Note: the PDK is modified. The flow below ran on IHP SG13G2 with a modified .lib file, in which the cells' delays, pin capacitances and power were randomly rescaled. The results are therefore not those of the original IHP SG13G2. The other PDK files (.lef, .gds, wire RC) are unchanged.

[config.mk]
export PLATFORM = ihp-sg13g2
export DESIGN_NAME = data_cache_delay
export DESIGN_NICKNAME = d
export VERILOG_FILES = /design/src/rtl/data_cache_delay.sv
export SDC_FILE = /design/constraint.sdc
export NUM_CORES = 2
export LEC_CHECK = 0
export BUFFER_PORTS_ARGS = -buffer_cell sg13g2_buf_2
export CAP_MARGIN = 20
export CORE_UTILIZATION = 64
export CTS_BUF_LIST = sg13g2_buf_8 sg13g2_buf_16
export DETAILED_ROUTE_END_ITERATION = 10
export GPL_ROUTABILITY_DRIVEN = 0
export GPL_TIMING_DRIVEN = 0
export HOLD_SLACK_MARGIN = 0.02
export LIB_FILES = /design/modified/sg13g2_stdcell_typ_1p20V_25C.lib
export PLACE_DENSITY = 0.94
export RECOVER_POWER = 100
export SLEW_MARGIN = 20
export SYNTH_ARGS = -nofsm -noshare
export SYNTH_HDL_FRONTEND = slang
export SYNTH_SLANG_ARGS = --single-unit
[constraint.sdc]
create_clock -name clk -period 3.8 [get_ports clk]
set_input_delay 0.38 -clock clk [delete_from_list [all_inputs] [get_ports clk]]
set_output_delay 0.38 -clock clk [all_outputs]
set_load 0.02 [all_outputs]
[src/rtl/data_cache_delay.sv]
// data_cache_delay: per-channel masked delay line with programmable latency and blanking on delay change.
// Optional saturating per-channel hit counters are built when DATA_CACHE_HITCNT_EN is defined.
module data_cache_delay #(
    parameter int NCH = 4,
    parameter int DW = 32,
    parameter int MAXDEPTH = 16,
    parameter int DLY_W = 4
) (
    input  logic               clk,
    input  logic               reset,
    input  logic [NCH*DW-1:0]  input_data,
    input  logic [NCH-1:0]     empties,
    input  logic [NCH-1:0]     ch_mask,
    input  logic [DLY_W-1:0]   delay,
    input  logic               clr_count,
    output logic [NCH*DW-1:0]  output_data,
    output logic [NCH-1:0]     hitflags,
    output logic [NCH*16-1:0]  hit_count,
    output logic               blanking
);
    logic [NCH*DW-1:0] word;
    logic [NCH-1:0]    hit;
    logic [NCH*DW-1:0] pdata [MAXDEPTH];
    logic [NCH-1:0]    phit [MAXDEPTH];
    logic [DLY_W-1:0]  delay_q;
    logic [DLY_W:0]    blank_cnt;

    assign hit = ~empties & ~ch_mask;
    for (genvar c = 0; c < NCH; c++) begin : g_word
        assign word[c*DW +: DW] = hit[c] ? input_data[c*DW +: DW] : '0;
    end

    always_ff @(posedge clk) begin
        if (reset) begin
            for (int i = 0; i < MAXDEPTH; i++) begin
                pdata[i] <= '0;
                phit[i]  <= '0;
            end
            delay_q   <= delay;
            blank_cnt <= '0;
        end else begin
            pdata[0] <= word;
            phit[0]  <= hit;
            for (int i = 1; i < MAXDEPTH; i++) begin
                pdata[i] <= pdata[i-1];
                phit[i]  <= phit[i-1];
            end
            delay_q   <= delay;
            blank_cnt <= (delay != delay_q) ? (DLY_W+1)'(MAXDEPTH) :
                         (blank_cnt != '0) ? blank_cnt - 1'b1 : blank_cnt;
        end
    end

    // Outputs are muxed from pipeline registers only, so input never reaches output combinationally.
    assign blanking    = blank_cnt != '0;
    assign output_data = blanking ? '0 : pdata[delay_q];
    assign hitflags    = blanking ? '0 : phit[delay_q];

`ifdef DATA_CACHE_HITCNT_EN
    for (genvar c = 0; c < NCH; c++) begin : g_cnt
        logic [15:0] cnt;
        always_ff @(posedge clk) begin
            if (reset || clr_count)
                cnt <= '0;
            else if (hitflags[c] && cnt != 16'hFFFF)
                cnt <= cnt + 1'b1;
        end
        assign hit_count[c*16 +: 16] = cnt;
    end
`else
    assign hit_count = '0;
`endif
endmodule

[ihp-sg13g2_excerpts/config.mk]
# From ihp-sg13g2/config.mk (excerpt)
# A value set with ?= is a default, which the design's own settings replace.
export DONT_USE_CELLS += \
sg13g2_lgcp_1 \
sg13g2_sighold \
sg13g2_slgcp_1 \
sg13g2_dfrbp_2
export IO_PLACER_V ?= Metal2
export IO_PLACER_H ?= Metal3
export CORE_MARGIN ?= 17.5
export PLACE_DENSITY ?= 0.65
export MIN_ROUTING_LAYER    ?= Metal2
export MAX_ROUTING_LAYER    ?= Metal5
[ihp-sg13g2_excerpts/tech.lef]
# From ihp-sg13g2/lef/sg13g2_tech.lef (excerpt)
LAYER Metal2
  TYPE ROUTING ;
  DIRECTION VERTICAL ;
  PITCH 0.48 ;
  WIDTH 0.20 ;
END Metal2
LAYER Metal3
  TYPE ROUTING ;
  DIRECTION HORIZONTAL ;
  PITCH 0.42 ;
  WIDTH 0.20 ;
END Metal3
LAYER Metal4
  TYPE ROUTING ;
  DIRECTION VERTICAL ;
  PITCH 0.48 ;
  WIDTH 0.20 ;
END Metal4
LAYER Metal5
  TYPE ROUTING ;
  DIRECTION HORIZONTAL ;
  PITCH 0.42 ;
  WIDTH 0.20 ;
END Metal5
# From ihp-sg13g2/lef/sg13g2_stdcell.lef (excerpt)
SITE CoreSite
  CLASS CORE ;
  SIZE 0.48 BY 3.78 ;
END CoreSite
[ihp-sg13g2_excerpts/setRC.tcl]
# From ihp-sg13g2/setRC.tcl (excerpt)
# Resistance in kohm and capacitance in pF, per um of wire. Final timing uses extracted values instead.
set_layer_rc -layer Metal2 -resistance 2.53519E-03 -capacitance 1.69121E-04
set_layer_rc -layer Metal3 -resistance 1.54329E-03 -capacitance 1.82832E-04
set_layer_rc -layer Metal4 -resistance 6.31424E-04 -capacitance 1.66454E-04
set_layer_rc -layer Metal5 -resistance 6.84051E-04 -capacitance 8.57431E-05
set_wire_rc -signal -resistance 2.07259E-03 -capacitance 1.73072E-04
set_wire_rc -clock -resistance 2.48603E-03 -capacitance 1.44812E-04
[ihp-sg13g2_excerpts/modified/cells.lib]
/* modified .lib (not the original values) */
/* Excerpt of the modified library that the flow read. It holds, for a selection of cell families,
   the type with the most total area after synthesis. Some cells of the worst setup path after
   layout are included. Delay tables are given for some arcs of that path, cut to the rows and
   columns near its slews and loads. Where several tables fit an arc's edges, the slowest sets its
   delay; tables that set no delay on this path are left out. The other tables are samples, cut to
   their first index points. Other cells, attributes and tables are omitted. */
/* /design/modified/sg13g2_stdcell_typ_1p20V_25C.lib (modified) */
library (sg13g2_stdcell_typ_1p20V_25C) {
  delay_model : table_lookup;
  capacitive_load_unit (1,pf);
  leakage_power_unit : "1pW";
  time_unit : "1ns";
  voltage_unit : "1V";
  nom_voltage : 1.2;
  power_lut_template (POWER_7x7ds1) {
    variable_1 : input_transition_time;
    variable_2 : total_output_net_capacitance;
  }
  lu_table_template (TIMING_DELAY_7x7ds1) {
    variable_1 : input_net_transition;
    variable_2 : total_output_net_capacitance;
  }
  power_lut_template (passive_POWER_7x1ds1) {
    variable_1 : input_transition_time;
  }
  cell (sg13g2_a22oi_1) {
    area : 10.8486;
    cell_leakage_power : 140.254;
    pin (Y) {
      direction : "output";
      function : "!((A1*A2)+(B1*B2))";
      timing () {
        related_pin : "A1";
        timing_sense : negative_unate;
        timing_type : combinational;
        when : "(A2 * B1)";
        cell_rise (TIMING_DELAY_7x7ds1) {
          index_1 ("0.0186, 0.0966, 0.174");
          index_2 ("0.0234, 0.039, 0.0648");
          values ( \
            "0.295025, 0.438428, 0.675209", \
            "0.347981, 0.491978, 0.729072", \
            "0.392061, 0.537345, 0.774887" \
          );
        }
      }
    }
    pin (A1) {
      direction : "input";
      capacitance : 0.0030105;
      rise_capacitance : 0.00298815;
      fall_capacitance : 0.00303285;
    }
    pin (A2) {
      direction : "input";
      capacitance : 0.00300282;
      rise_capacitance : 0.00305265;
      fall_capacitance : 0.002953;
    }
    pin (B1) {
      direction : "input";
      capacitance : 0.00294673;
      rise_capacitance : 0.0030798;
      fall_capacitance : 0.00281368;
    }
    pin (B2) {
      direction : "input";
      capacitance : 0.00292493;
      rise_capacitance : 0.00298643;
      fall_capacitance : 0.00286344;
    }
  }
  cell (sg13g2_and2_1) {
    area : 9.072;
    cell_leakage_power : 148.619;
    pin (X) {
      direction : "output";
      function : "(A*B)";
      timing () {
        related_pin : "A";
        timing_sense : positive_unate;
        timing_type : combinational;
        cell_rise (TIMING_DELAY_7x7ds1) {
          index_1 ("0.0186, 0.0966");
          index_2 ("0.001, 0.0234");
          values ( \
            "0.0716013, 0.145889", \
            "0.106366, 0.181705" \
          );
        }
      }
    }
    pin (A) {
      direction : "input";
      capacitance : 0.00203405;
      rise_capacitance : 0.0020355;
      fall_capacitance : 0.00203259;
    }
    pin (B) {
      direction : "input";
      capacitance : 0.0020289;
      rise_capacitance : 0.0020716;
      fall_capacitance : 0.00198619;
    }
  }
  cell (sg13g2_buf_1) {
    area : 7.2576;
    pin (X) {
      direction : "output";
      function : "A";
      timing () {
        related_pin : "A";
        timing_sense : positive_unate;
        timing_type : combinational;
        cell_rise (TIMING_DELAY_7x7ds1) {
          index_1 ("0.174, 0.3294, 0.6408");
          index_2 ("0.001, 0.0234, 0.039, 0.0648, 0.108");
          values ( \
            "0.149455, 0.245922, 0.308654, 0.412242, 0.585291", \
            "0.191388, 0.291894, 0.354508, 0.457628, 0.630474", \
            "0.247761, 0.358572, 0.420648, 0.523637, 0.695841" \
          );
        }
      }
    }
    pin (A) {
      direction : "input";
      capacitance : 0.00196915;
      rise_capacitance : 0.00199468;
      fall_capacitance : 0.00194362;
    }
  }
  cell (sg13g2_buf_2) {
    area : 9.072;
    cell_leakage_power : 395.768;
    pin (X) {
      direction : "output";
      function : "A";
      timing () {
        related_pin : "A";
        timing_sense : positive_unate;
        timing_type : combinational;
        cell_rise (TIMING_DELAY_7x7ds1) {
          index_1 ("0.0186, 0.0966, 0.174, 0.3294");
          index_2 ("0.001, 0.0468, 0.078, 0.1296");
          values ( \
            "0.0807384, 0.181731, 0.244752, 0.348362", \
            "0.134652, 0.237201, 0.300154, 0.403691", \
            "0.169536, 0.274218, 0.337267, 0.440932", \
            "0.22002, 0.330792, 0.392815, 0.495877" \
          );
        }
      }
    }
    pin (A) {
      direction : "input";
      capacitance : 0.00227876;
      rise_capacitance : 0.00231681;
      fall_capacitance : 0.0022407;
    }
  }
  cell (sg13g2_dfrbpq_1) {
    area : 48.9888;
    cell_leakage_power : 1061.87;
    pin (Q) {
      direction : "output";
      function : "IQ";
      timing () {
        related_pin : "CLK";
        timing_sense : non_unate;
        timing_type : rising_edge;
        cell_rise (TIMING_DELAY_7x7ds1) {
          index_1 ("0.0186, 0.0966");
          index_2 ("0.001, 0.0234");
          values ( \
            "0.139118, 0.197185", \
            "0.172556, 0.231135" \
          );
        }
      }
    }
    pin (CLK) {
      direction : "input";
      capacitance : 0.0026312;
      rise_capacitance : 0.00282088;
      fall_capacitance : 0.00240989;
      internal_power () {
        rise_power (passive_POWER_7x1ds1) {
          index_1 ("0.0186, 0.0966, 0.174");
          values ( \
            "0.00784323, 0.00756895, 0.0075877" \
          );
        }
      }
    }
    pin (D) {
      direction : "input";
      capacitance : 0.00134864;
      rise_capacitance : 0.00133905;
      fall_capacitance : 0.00135823;
    }
    pin (RESET_B) {
      direction : "input";
      capacitance : 0.00483233;
      rise_capacitance : 0.00484176;
      fall_capacitance : 0.00482446;
    }
    ff (IQ,IQN) {
      clear : "RESET_B'";
      clocked_on : "CLK";
      next_state : "D";
    }
  }
  cell (sg13g2_inv_1) {
    area : 5.4432;
    cell_leakage_power : 79.384;
    pin (Y) {
      direction : "output";
      function : "!(A)";
      timing () {
        related_pin : "A";
        timing_sense : negative_unate;
        timing_type : combinational;
        cell_rise (TIMING_DELAY_7x7ds1) {
          index_1 ("0.0186, 0.0966");
          index_2 ("0.001, 0.0234, 0.039");
          values ( \
            "0.0222099, 0.0916887, 0.138388", \
            "0.0430201, 0.137569, 0.186129" \
          );
        }
      }
    }
    pin (A) {
      direction : "input";
      capacitance : 0.00286745;
      rise_capacitance : 0.0029192;
      fall_capacitance : 0.00281571;
    }
  }
  cell (sg13g2_mux4_1) {
    area : 38.1024;
    cell_leakage_power : 623.067;
    pin (X) {
      direction : "output";
      function : "(A0*(!S0*!S1))+(A1*(S0*!S1))+(A2*(!S0*S1))+(A3*(S0*S1))";
      timing () {
        related_pin : "S1";
        timing_sense : negative_unate;
        timing_type : combinational;
        when : "(A0 * !A2 * !S0)";
        cell_fall (TIMING_DELAY_7x7ds1) {
          index_1 ("0.174, 0.3294, 0.6408");
          index_2 ("0.001, 0.0234");
          values ( \
            "0.243576, 0.36044", \
            "0.288305, 0.404869", \
            "0.351728, 0.468058" \
          );
        }
      }
      internal_power () {
        related_pin : "S1";
        rise_power (POWER_7x7ds1) {
          index_1 ("0.0186, 0.0966, 0.174");
          index_2 ("0.001, 0.0234, 0.039");
          values ( \
            "0.00602354, 0.00626589, 0.00630291", \
            "0.00626119, 0.00655474, 0.00657402", \
            "0.00648147, 0.0067035, 0.00676182" \
          );
        }
      }
    }
    pin (A0) {
      direction : "input";
      capacitance : 0.00247634;
      rise_capacitance : 0.00251503;
      fall_capacitance : 0.00243764;
    }
    pin (A1) {
      direction : "input";
      capacitance : 0.00245617;
      rise_capacitance : 0.00249249;
      fall_capacitance : 0.00241986;
    }
    pin (A2) {
      direction : "input";
      capacitance : 0.00247513;
      rise_capacitance : 0.00251229;
      fall_capacitance : 0.00243798;
    }
    pin (A3) {
      direction : "input";
      capacitance : 0.0025301;
      rise_capacitance : 0.00256622;
      fall_capacitance : 0.00249398;
    }
    pin (S0) {
      direction : "input";
      capacitance : 0.00734141;
      rise_capacitance : 0.00874929;
      fall_capacitance : 0.00593354;
    }
    pin (S1) {
      direction : "input";
      capacitance : 0.00446606;
      rise_capacitance : 0.00451524;
      fall_capacitance : 0.00441689;
    }
  }
  cell (sg13g2_nand2_1) {
    area : 7.2576;
    cell_leakage_power : 168.991;
    pin (Y) {
      direction : "output";
      function : "!(A*B)";
    }
    pin (A) {
      direction : "input";
      capacitance : 0.00219331;
      rise_capacitance : 0.00222501;
      fall_capacitance : 0.00216161;
    }
    pin (B) {
      direction : "input";
      capacitance : 0.00226337;
      rise_capacitance : 0.00235298;
      fall_capacitance : 0.00217375;
    }
  }
  cell (sg13g2_nand2_2) {
    area : 10.8864;
    pin (Y) {
      direction : "output";
      function : "!(A*B)";
      timing () {
        related_pin : "B";
        timing_sense : negative_unate;
        timing_type : combinational;
        cell_fall (TIMING_DELAY_7x7ds1) {
          index_1 ("0.3294, 0.6408");
          index_2 ("0.001, 0.0468");
          values ( \
            "0.0795683, 0.230686", \
            "0.0993256, 0.304377" \
          );
        }
      }
    }
    pin (A) {
      direction : "input";
      capacitance : 0.00424963;
      rise_capacitance : 0.00432001;
      fall_capacitance : 0.00417926;
    }
    pin (B) {
      direction : "input";
      capacitance : 0.00434198;
      rise_capacitance : 0.00452376;
      fall_capacitance : 0.0041602;
    }
  }
  cell (sg13g2_nor2b_1) {
    area : 9.072;
    cell_leakage_power : 276.147;
    pin (Y) {
      direction : "output";
      function : "!(A+!B_N)";
      timing () {
        related_pin : "A";
        timing_sense : negative_unate;
        timing_type : combinational;
        cell_rise (TIMING_DELAY_7x7ds1) {
          index_1 ("0.0186, 0.0966, 0.174");
          index_2 ("0.001, 0.0234, 0.039");
          values ( \
            "0.0381478, 0.181535, 0.278916", \
            "0.0629144, 0.219629, 0.317134", \
            "0.0762656, 0.255746, 0.35479" \
          );
        }
      }
      internal_power () {
        related_pin : "B_N";
        rise_power (POWER_7x7ds1) {
          index_1 ("0.0186, 0.0966");
          index_2 ("0.001, 0.0234");
          values ( \
            "0.00366731, 0.00380789", \
            "0.00358357, 0.00376351" \
          );
        }
      }
    }
    pin (A) {
      direction : "input";
      capacitance : 0.00301118;
      rise_capacitance : 0.0030873;
      fall_capacitance : 0.00293507;
    }
    pin (B_N) {
      direction : "input";
      capacitance : 0.00233391;
      rise_capacitance : 0.00236501;
      fall_capacitance : 0.00230281;
    }
  }
  cell (sg13g2_o21ai_1) {
    area : 9.072;
    cell_leakage_power : 206.423;
    pin (Y) {
      direction : "output";
      function : "!((A1+A2)*B1)";
      timing () {
        related_pin : "A1";
        timing_sense : negative_unate;
        timing_type : combinational;
        cell_rise (TIMING_DELAY_7x7ds1) {
          index_1 ("0.0186, 0.0966");
          index_2 ("0.001, 0.0234, 0.039");
          values ( \
            "0.062831, 0.210209, 0.311125", \
            "0.0896274, 0.24067, 0.341852" \
          );
        }
      }
    }
    pin (A1) {
      direction : "input";
      capacitance : 0.0034727;
      rise_capacitance : 0.00356811;
      fall_capacitance : 0.00337729;
    }
    pin (A2) {
      direction : "input";
      capacitance : 0.00344082;
      rise_capacitance : 0.00363337;
      fall_capacitance : 0.00324827;
    }
    pin (B1) {
      direction : "input";
      capacitance : 0.00330592;
      rise_capacitance : 0.00339861;
      fall_capacitance : 0.00321323;
    }
  }
  cell (sg13g2_or3_1) {
    area : 12.7008;
    cell_leakage_power : 202.392;
    pin (X) {
      direction : "output";
      function : "(A+B+C)";
      timing () {
        related_pin : "A";
        timing_sense : positive_unate;
        timing_type : combinational;
        cell_rise (TIMING_DELAY_7x7ds1) {
          index_1 ("0.0186, 0.0966");
          index_2 ("0.001, 0.0234");
          values ( \
            "0.096189, 0.196974", \
            "0.157109, 0.258481" \
          );
        }
      }
    }
    pin (A) {
      direction : "input";
      capacitance : 0.00197161;
      rise_capacitance : 0.00197966;
      fall_capacitance : 0.00196358;
    }
    pin (B) {
      direction : "input";
      capacitance : 0.001921;
      rise_capacitance : 0.00194893;
      fall_capacitance : 0.00189307;
    }
    pin (C) {
      direction : "input";
      capacitance : 0.00182634;
      rise_capacitance : 0.00189954;
      fall_capacitance : 0.00175315;
    }
  }
  cell (sg13g2_tiehi) {
    area : 7.2576;
    cell_leakage_power : 65.034;
    pin (L_HI) {
      direction : "output";
      function : "1";
    }
  }
  cell (sg13g2_xor2_1) {
    area : 14.5152;
    cell_leakage_power : 288.315;
    pin (X) {
      direction : "output";
      function : "(A^B)";
      timing () {
        related_pin : "A";
        timing_sense : non_unate;
        timing_type : combinational;
        cell_rise (TIMING_DELAY_7x7ds1) {
          index_1 ("0.0186, 0.0966");
          index_2 ("0.001, 0.0234, 0.039");
          values ( \
            "0.0522663, 0.169694, 0.250119", \
            "0.0777322, 0.199153, 0.27984" \
          );
        }
      }
    }
    pin (A) {
      direction : "input";
      capacitance : 0.00413659;
      rise_capacitance : 0.00418583;
      fall_capacitance : 0.00408735;
    }
    pin (B) {
      direction : "input";
      capacitance : 0.00369764;
      rise_capacitance : 0.00375607;
      fall_capacitance : 0.0036392;
    }
  }
}
Results with the modified .lib:
## Use of the excerpt's cells after synthesis

Instances and area:

| library cell | number | area (um^2) |
|---|---|---|
| dfrbpq_1 | 2121 | 103905.2 |
| mux4_1 | 528 | 20118.1 |
| nor2b_1 | 1980 | 17962.6 |
| a22oi_1 | 259 | 2809.8 |
| buf_2 | 304 | 2757.9 |
| and2_1 | 128 | 1161.2 |
| nand2_1 | 132 | 958.0 |
| buf_1 | 114 | 827.4 |
| xor2_1 | 5 | 72.6 |
| o21ai_1 | 4 | 36.3 |
| or3_1 | 2 | 25.4 |
| inv_1 | 4 | 21.8 |
| tiehi | 1 | 7.3 |
| types not in the excerpt (14) | 116 | 2063.0 |
| total | 5698 | 152726.4 |

## Cell delays on the worst setup path of the routed design

Extracted parasitics: loads include the wires, and delays are computed at the effective capacitance, not at the whole load.

| launch | value |
|---|---|
| path type | register to output |
| launch clock arrival | 0.6898 ns |

Arc by arc:

| library cell | pins | edge in and out | wire delay to the input (ns) | input transition (ns) | load capacitance (pF) | cell delay (ns) | output arrival (ns) |
|---|---|---|---|---|---|---|---|
| dfrbpq_1 | CLK->Q | rise->rise | 0.0000 | 0.0388 | 0.0104 | 0.1721 | 0.8618 |
| buf_2 | A->X | rise->rise | 0.0002 | 0.0458 | 0.0320 | 0.1678 | 1.0299 |
| buf_2 | A->X | rise->rise | 0.0008 | 0.1074 | 0.1010 | 0.3456 | 1.3764 |
| buf_1 | A->X | rise->rise | 0.0080 | 0.3046 | 0.0385 | 0.3448 | 1.7292 |
| buf_1 | A->X | rise->rise | 0.0007 | 0.2346 | 0.0934 | 0.5424 | 2.2723 |
| mux4_1 | S1->X | rise->fall | 0.0016 | 0.5511 | 0.0212 | 0.4380 | 2.7119 |
| a22oi_1 | A1->Y | fall->rise | 0.0007 | 0.1576 | 0.0334 | 0.4754 | 3.1880 |
| nand2_2 | B->Y | rise->fall | 0.0014 | 0.4940 | 0.0151 | 0.1451 | 3.3345 |
| buf_8 | A->X | fall->fall | 0.0004 | 0.0994 | 0.0240 | 0.1574 | 3.4922 |

| end of the path | value |
|---|---|
| arrival time | 3.4927 ns |
| required time | 3.4200 ns |
| setup slack | -0.0726 ns |

Results with the modified .lib:
==> out/results.ini <==
[outcome]
status = finished, violations left
violations = fanout limit, setup timing

[finish]
fin_area_um2 = 194300
regArea_um2 = 103900
fin_util = 0.8224
fillers = 6021
final_nets = 9160
area.growth.synth_to_final_pct = 27.18
multiInputGateArea_um2 = 43620
layout-drive-gt1-share = 0.1108

[synthesis]
synth_warnings = 1
yosysUniqueCellTypes = 27
synthCells = 5698
synth-seq-cells = 2121
synthFlopType = dfrbpq_1
synth_top_cells_by_count = 2121 x dfrbpq_1, 1980 x nor2b_1, 528 x mux4_1, 304 x buf_2, 259 x a22oi_1
netlist_top_cells_area = dfrbpq_1 68%, mux4_1 13%, nor2b_1 12%
synth_area_leader_cell = dfrbpq_1
yosysTopAreaCellShare = 0.6803
ys_seq_area_frac = 0.6803
synthesis.area_um2 = 152700
synthesis.area_per_instance_um2 = 26.81
yosysMostFrequentCell = dfrbpq_1

[pwr]
p_leak_nw = 7100
ir_worst_vdd_mv = 5.533
p_per_area_nw_per_um2 = 234.3
power.total_mw = 45.50

[global_routing]
grt_pass1_wl_mm = 674.2
grt_max_degree = 17
grt_pass1_vias = 64490
grt.overflow.total = 0
antenna_found_initial = 1
grt_util_all_layers = 0.2277

[floorplan]
die_h_um = 523.5
fp-row-count = 128
die_w_um = 523.5
start_util = 0.6467
core_area_um2 = 236200
dieArea_um2 = 274100
tap-cell-count = 0
pin_count = 340

[place]
postPlaceCellArea_um2 = 173700
dpl.hpwl_mm = 275.9
io_buffers = 273
preCtsSetupSlack_ns = -0.5354

[clocking]
cts_buffer_depth = 4
cts-buffers-inserted = 347
cts_tree = built
cts-root-buf = buf_16
clock-sinks = 2121
clk_pin_slew_worst_paths_ns = 0.04
cts_max_level = 6
clock_latency_ns = 0.70

[route]
detail-route-antenna-nets = 0
wl_per_cell_um = 62.86
vias = 72110
first_pass_iters = 5
via_per_inst = 7.968
drc = 0
drt_iter0_drc = 11630
routed_wl_mm = 568.9

[sta]
fin_crit_ns = 3.873
fin_worst_skew_ns = 0.02440
finalSetupTns_ns = -0.1778
fin_crit_sh = 1.019
worst_pin_slew_ns = 0.9728
max_freq_mhz = 258.2
finalHoldViolCount = 0
max-slew-margin-rel = 0.6120
setup_slack_ns = -0.07266
drv_fanout = 1
setup_viol = 3
slew_violations = 0

[critical_path]
crit_path_start_kind = flip-flop
critical_path.slowest_cell = buf_1
crit_chain = buf_2, buf_2, buf_1, buf_1, mux4_1, a22oi_1, nand2_2, buf_8
cp_top_family = buffers and inverters
path_max_fanout = 8
required_ns = 3.42
endpoint_kind = primary output
path_class = reg -> out
critPathArrivalTime_ns = 3.49
cp_slowest_stage_delay_ns = 0.54
crit_buf_inv = 5

[min_path]
min_path_type = reg -> reg

[job]
maxCapViolations = 0

==> sequential cells by signal, indices dropped and copies added (netlist names) <==
signal     cells
phit          64
pdata       2048
blank_cnt      5
delay_q        4
==> through the flow <==
step	cells	hold WS [ns]
6_report	9050	0.2511
4_1_cts	9043	0.1762
3_3_place_gp	8154	0.2393
5_1_grt	9048	0.2157
2_1_floorplan	7881	0.2383
3_5_place_dp	8525	0.2425
==> worst register-to-register path, delay by kind of cell, from the launching register on <==
kind            cells  stage delay [ns]
compound gates      1             0.11
simple gates        3             0.75
buf+inv             6             0.99
flops               1             0.17
==> where the power goes <==
part	total [mW]	internal (mW)	switching (mW)
Clock	21.6	13.7	7.84
Sequential	21.5	21.5	0.0556
Combinational	2.42	0.860	1.56
Total	45.5	36.0	9.46
==> path summary, 6_finish.rpt <==
path	slack, ns	from	to	cells after the start
worst max-delay path	-0.07	delay_q[0]$_DFF_P_	output_data[75]	8
worst min-delay path	0.25	pdata[9][23]$_SDFF_PP0_	pdata[10][23]$_SDFF_PP0_	1
worst max register to register	1.66	blank_cnt[0]$_SDFFE_PP0P_	blank_cnt[2]$_SDFFE_PP0P_	10
worst min register to register	0.25	pdata[9][23]$_SDFF_PP0_	pdata[10][23]$_SDFF_PP0_	1
==> final cells by class <==
| cell class | count | share of cell area |
|---|---|---|
| Antenna cell | 3 | 0.00008406 |
| Clock inverter | 1 | 0.00002802 |
| Sequential cell | 2121 | 0.5349 |
| Timing Repair Buffer | 787 | 0.04468 |
| Clock buffer | 378 | 0.08827 |
| Tie cell | 2185 | 0.08164 |
| Inverter | 4 | 0.0001121 |
| Multi-Input combinational cell | 3068 | 0.2246 |
| Buffer | 503 | 0.02572 |
==> cell usage in the layout, fill, tap and decap left out <==
cell type / n
tielo: 64
nor4_2: 6
dfrbpq_1: 2121
buf_1: 564
or3_1: 2
o21ai_1: 4
and2_1: 128
mux4_1: 528
or2_1: 1
nand2b_1: 2
nand2_2: 23
nand3b_1: 2
a21oi_1: 3
antennanp: 3
nor3_1: 5
a21oi_2: 1
nor2_1: 3
nand3_1: 3
buf_4: 109
buf_8: 87
a22oi_1: 259
xor2_1: 5
dlygate4sd3_1: 132
nand2_1: 109
buf_2: 393
inv_1: 5
buf_16: 383
nor4_1: 1
nor2b_1: 1980
mux2_1: 3
tiehi: 2121
==> per-layer routing <==
| layer | wire length [um] | global-route usage |
|---|---|---|
| Metal5 | 4413 | 0.001893 |
| Metal4 | 127000 | 0.08624 |
| Metal3 | 203800 | 0.3027 |
| Metal2 | 233700 | 0.5505 |
==> cells by family (layout without fill, tap and decap cells) <==
logic type / Yosys count / after routing / share of synthesized area
AOI/OAI and AO/OA: 267 / 267 / 0.01887
xor gates and xnor gates: 5 / 5 / 0.0004752
buffers and inverters: 507 / 1673 / 0.03459
DFF: 2121 / 2121 / 0.6803
muxes: 531 / 531 / 0.1321
other: 2 / 2188 / 0.00009504
and+or+nand+nor: 2265 / 2265 / 0.1335
==> repair_timing <==
action | in CTS | in global routing
pin swaps | 16 | 41
hold endpoints to repair | 132 | 0
setup endpoints to repair | 132 | 131
hold buffers | 132 | 0
setup buffers | 7 | 5
resized for setup | 171 | 151
Power figures use the tool's default switching activity.
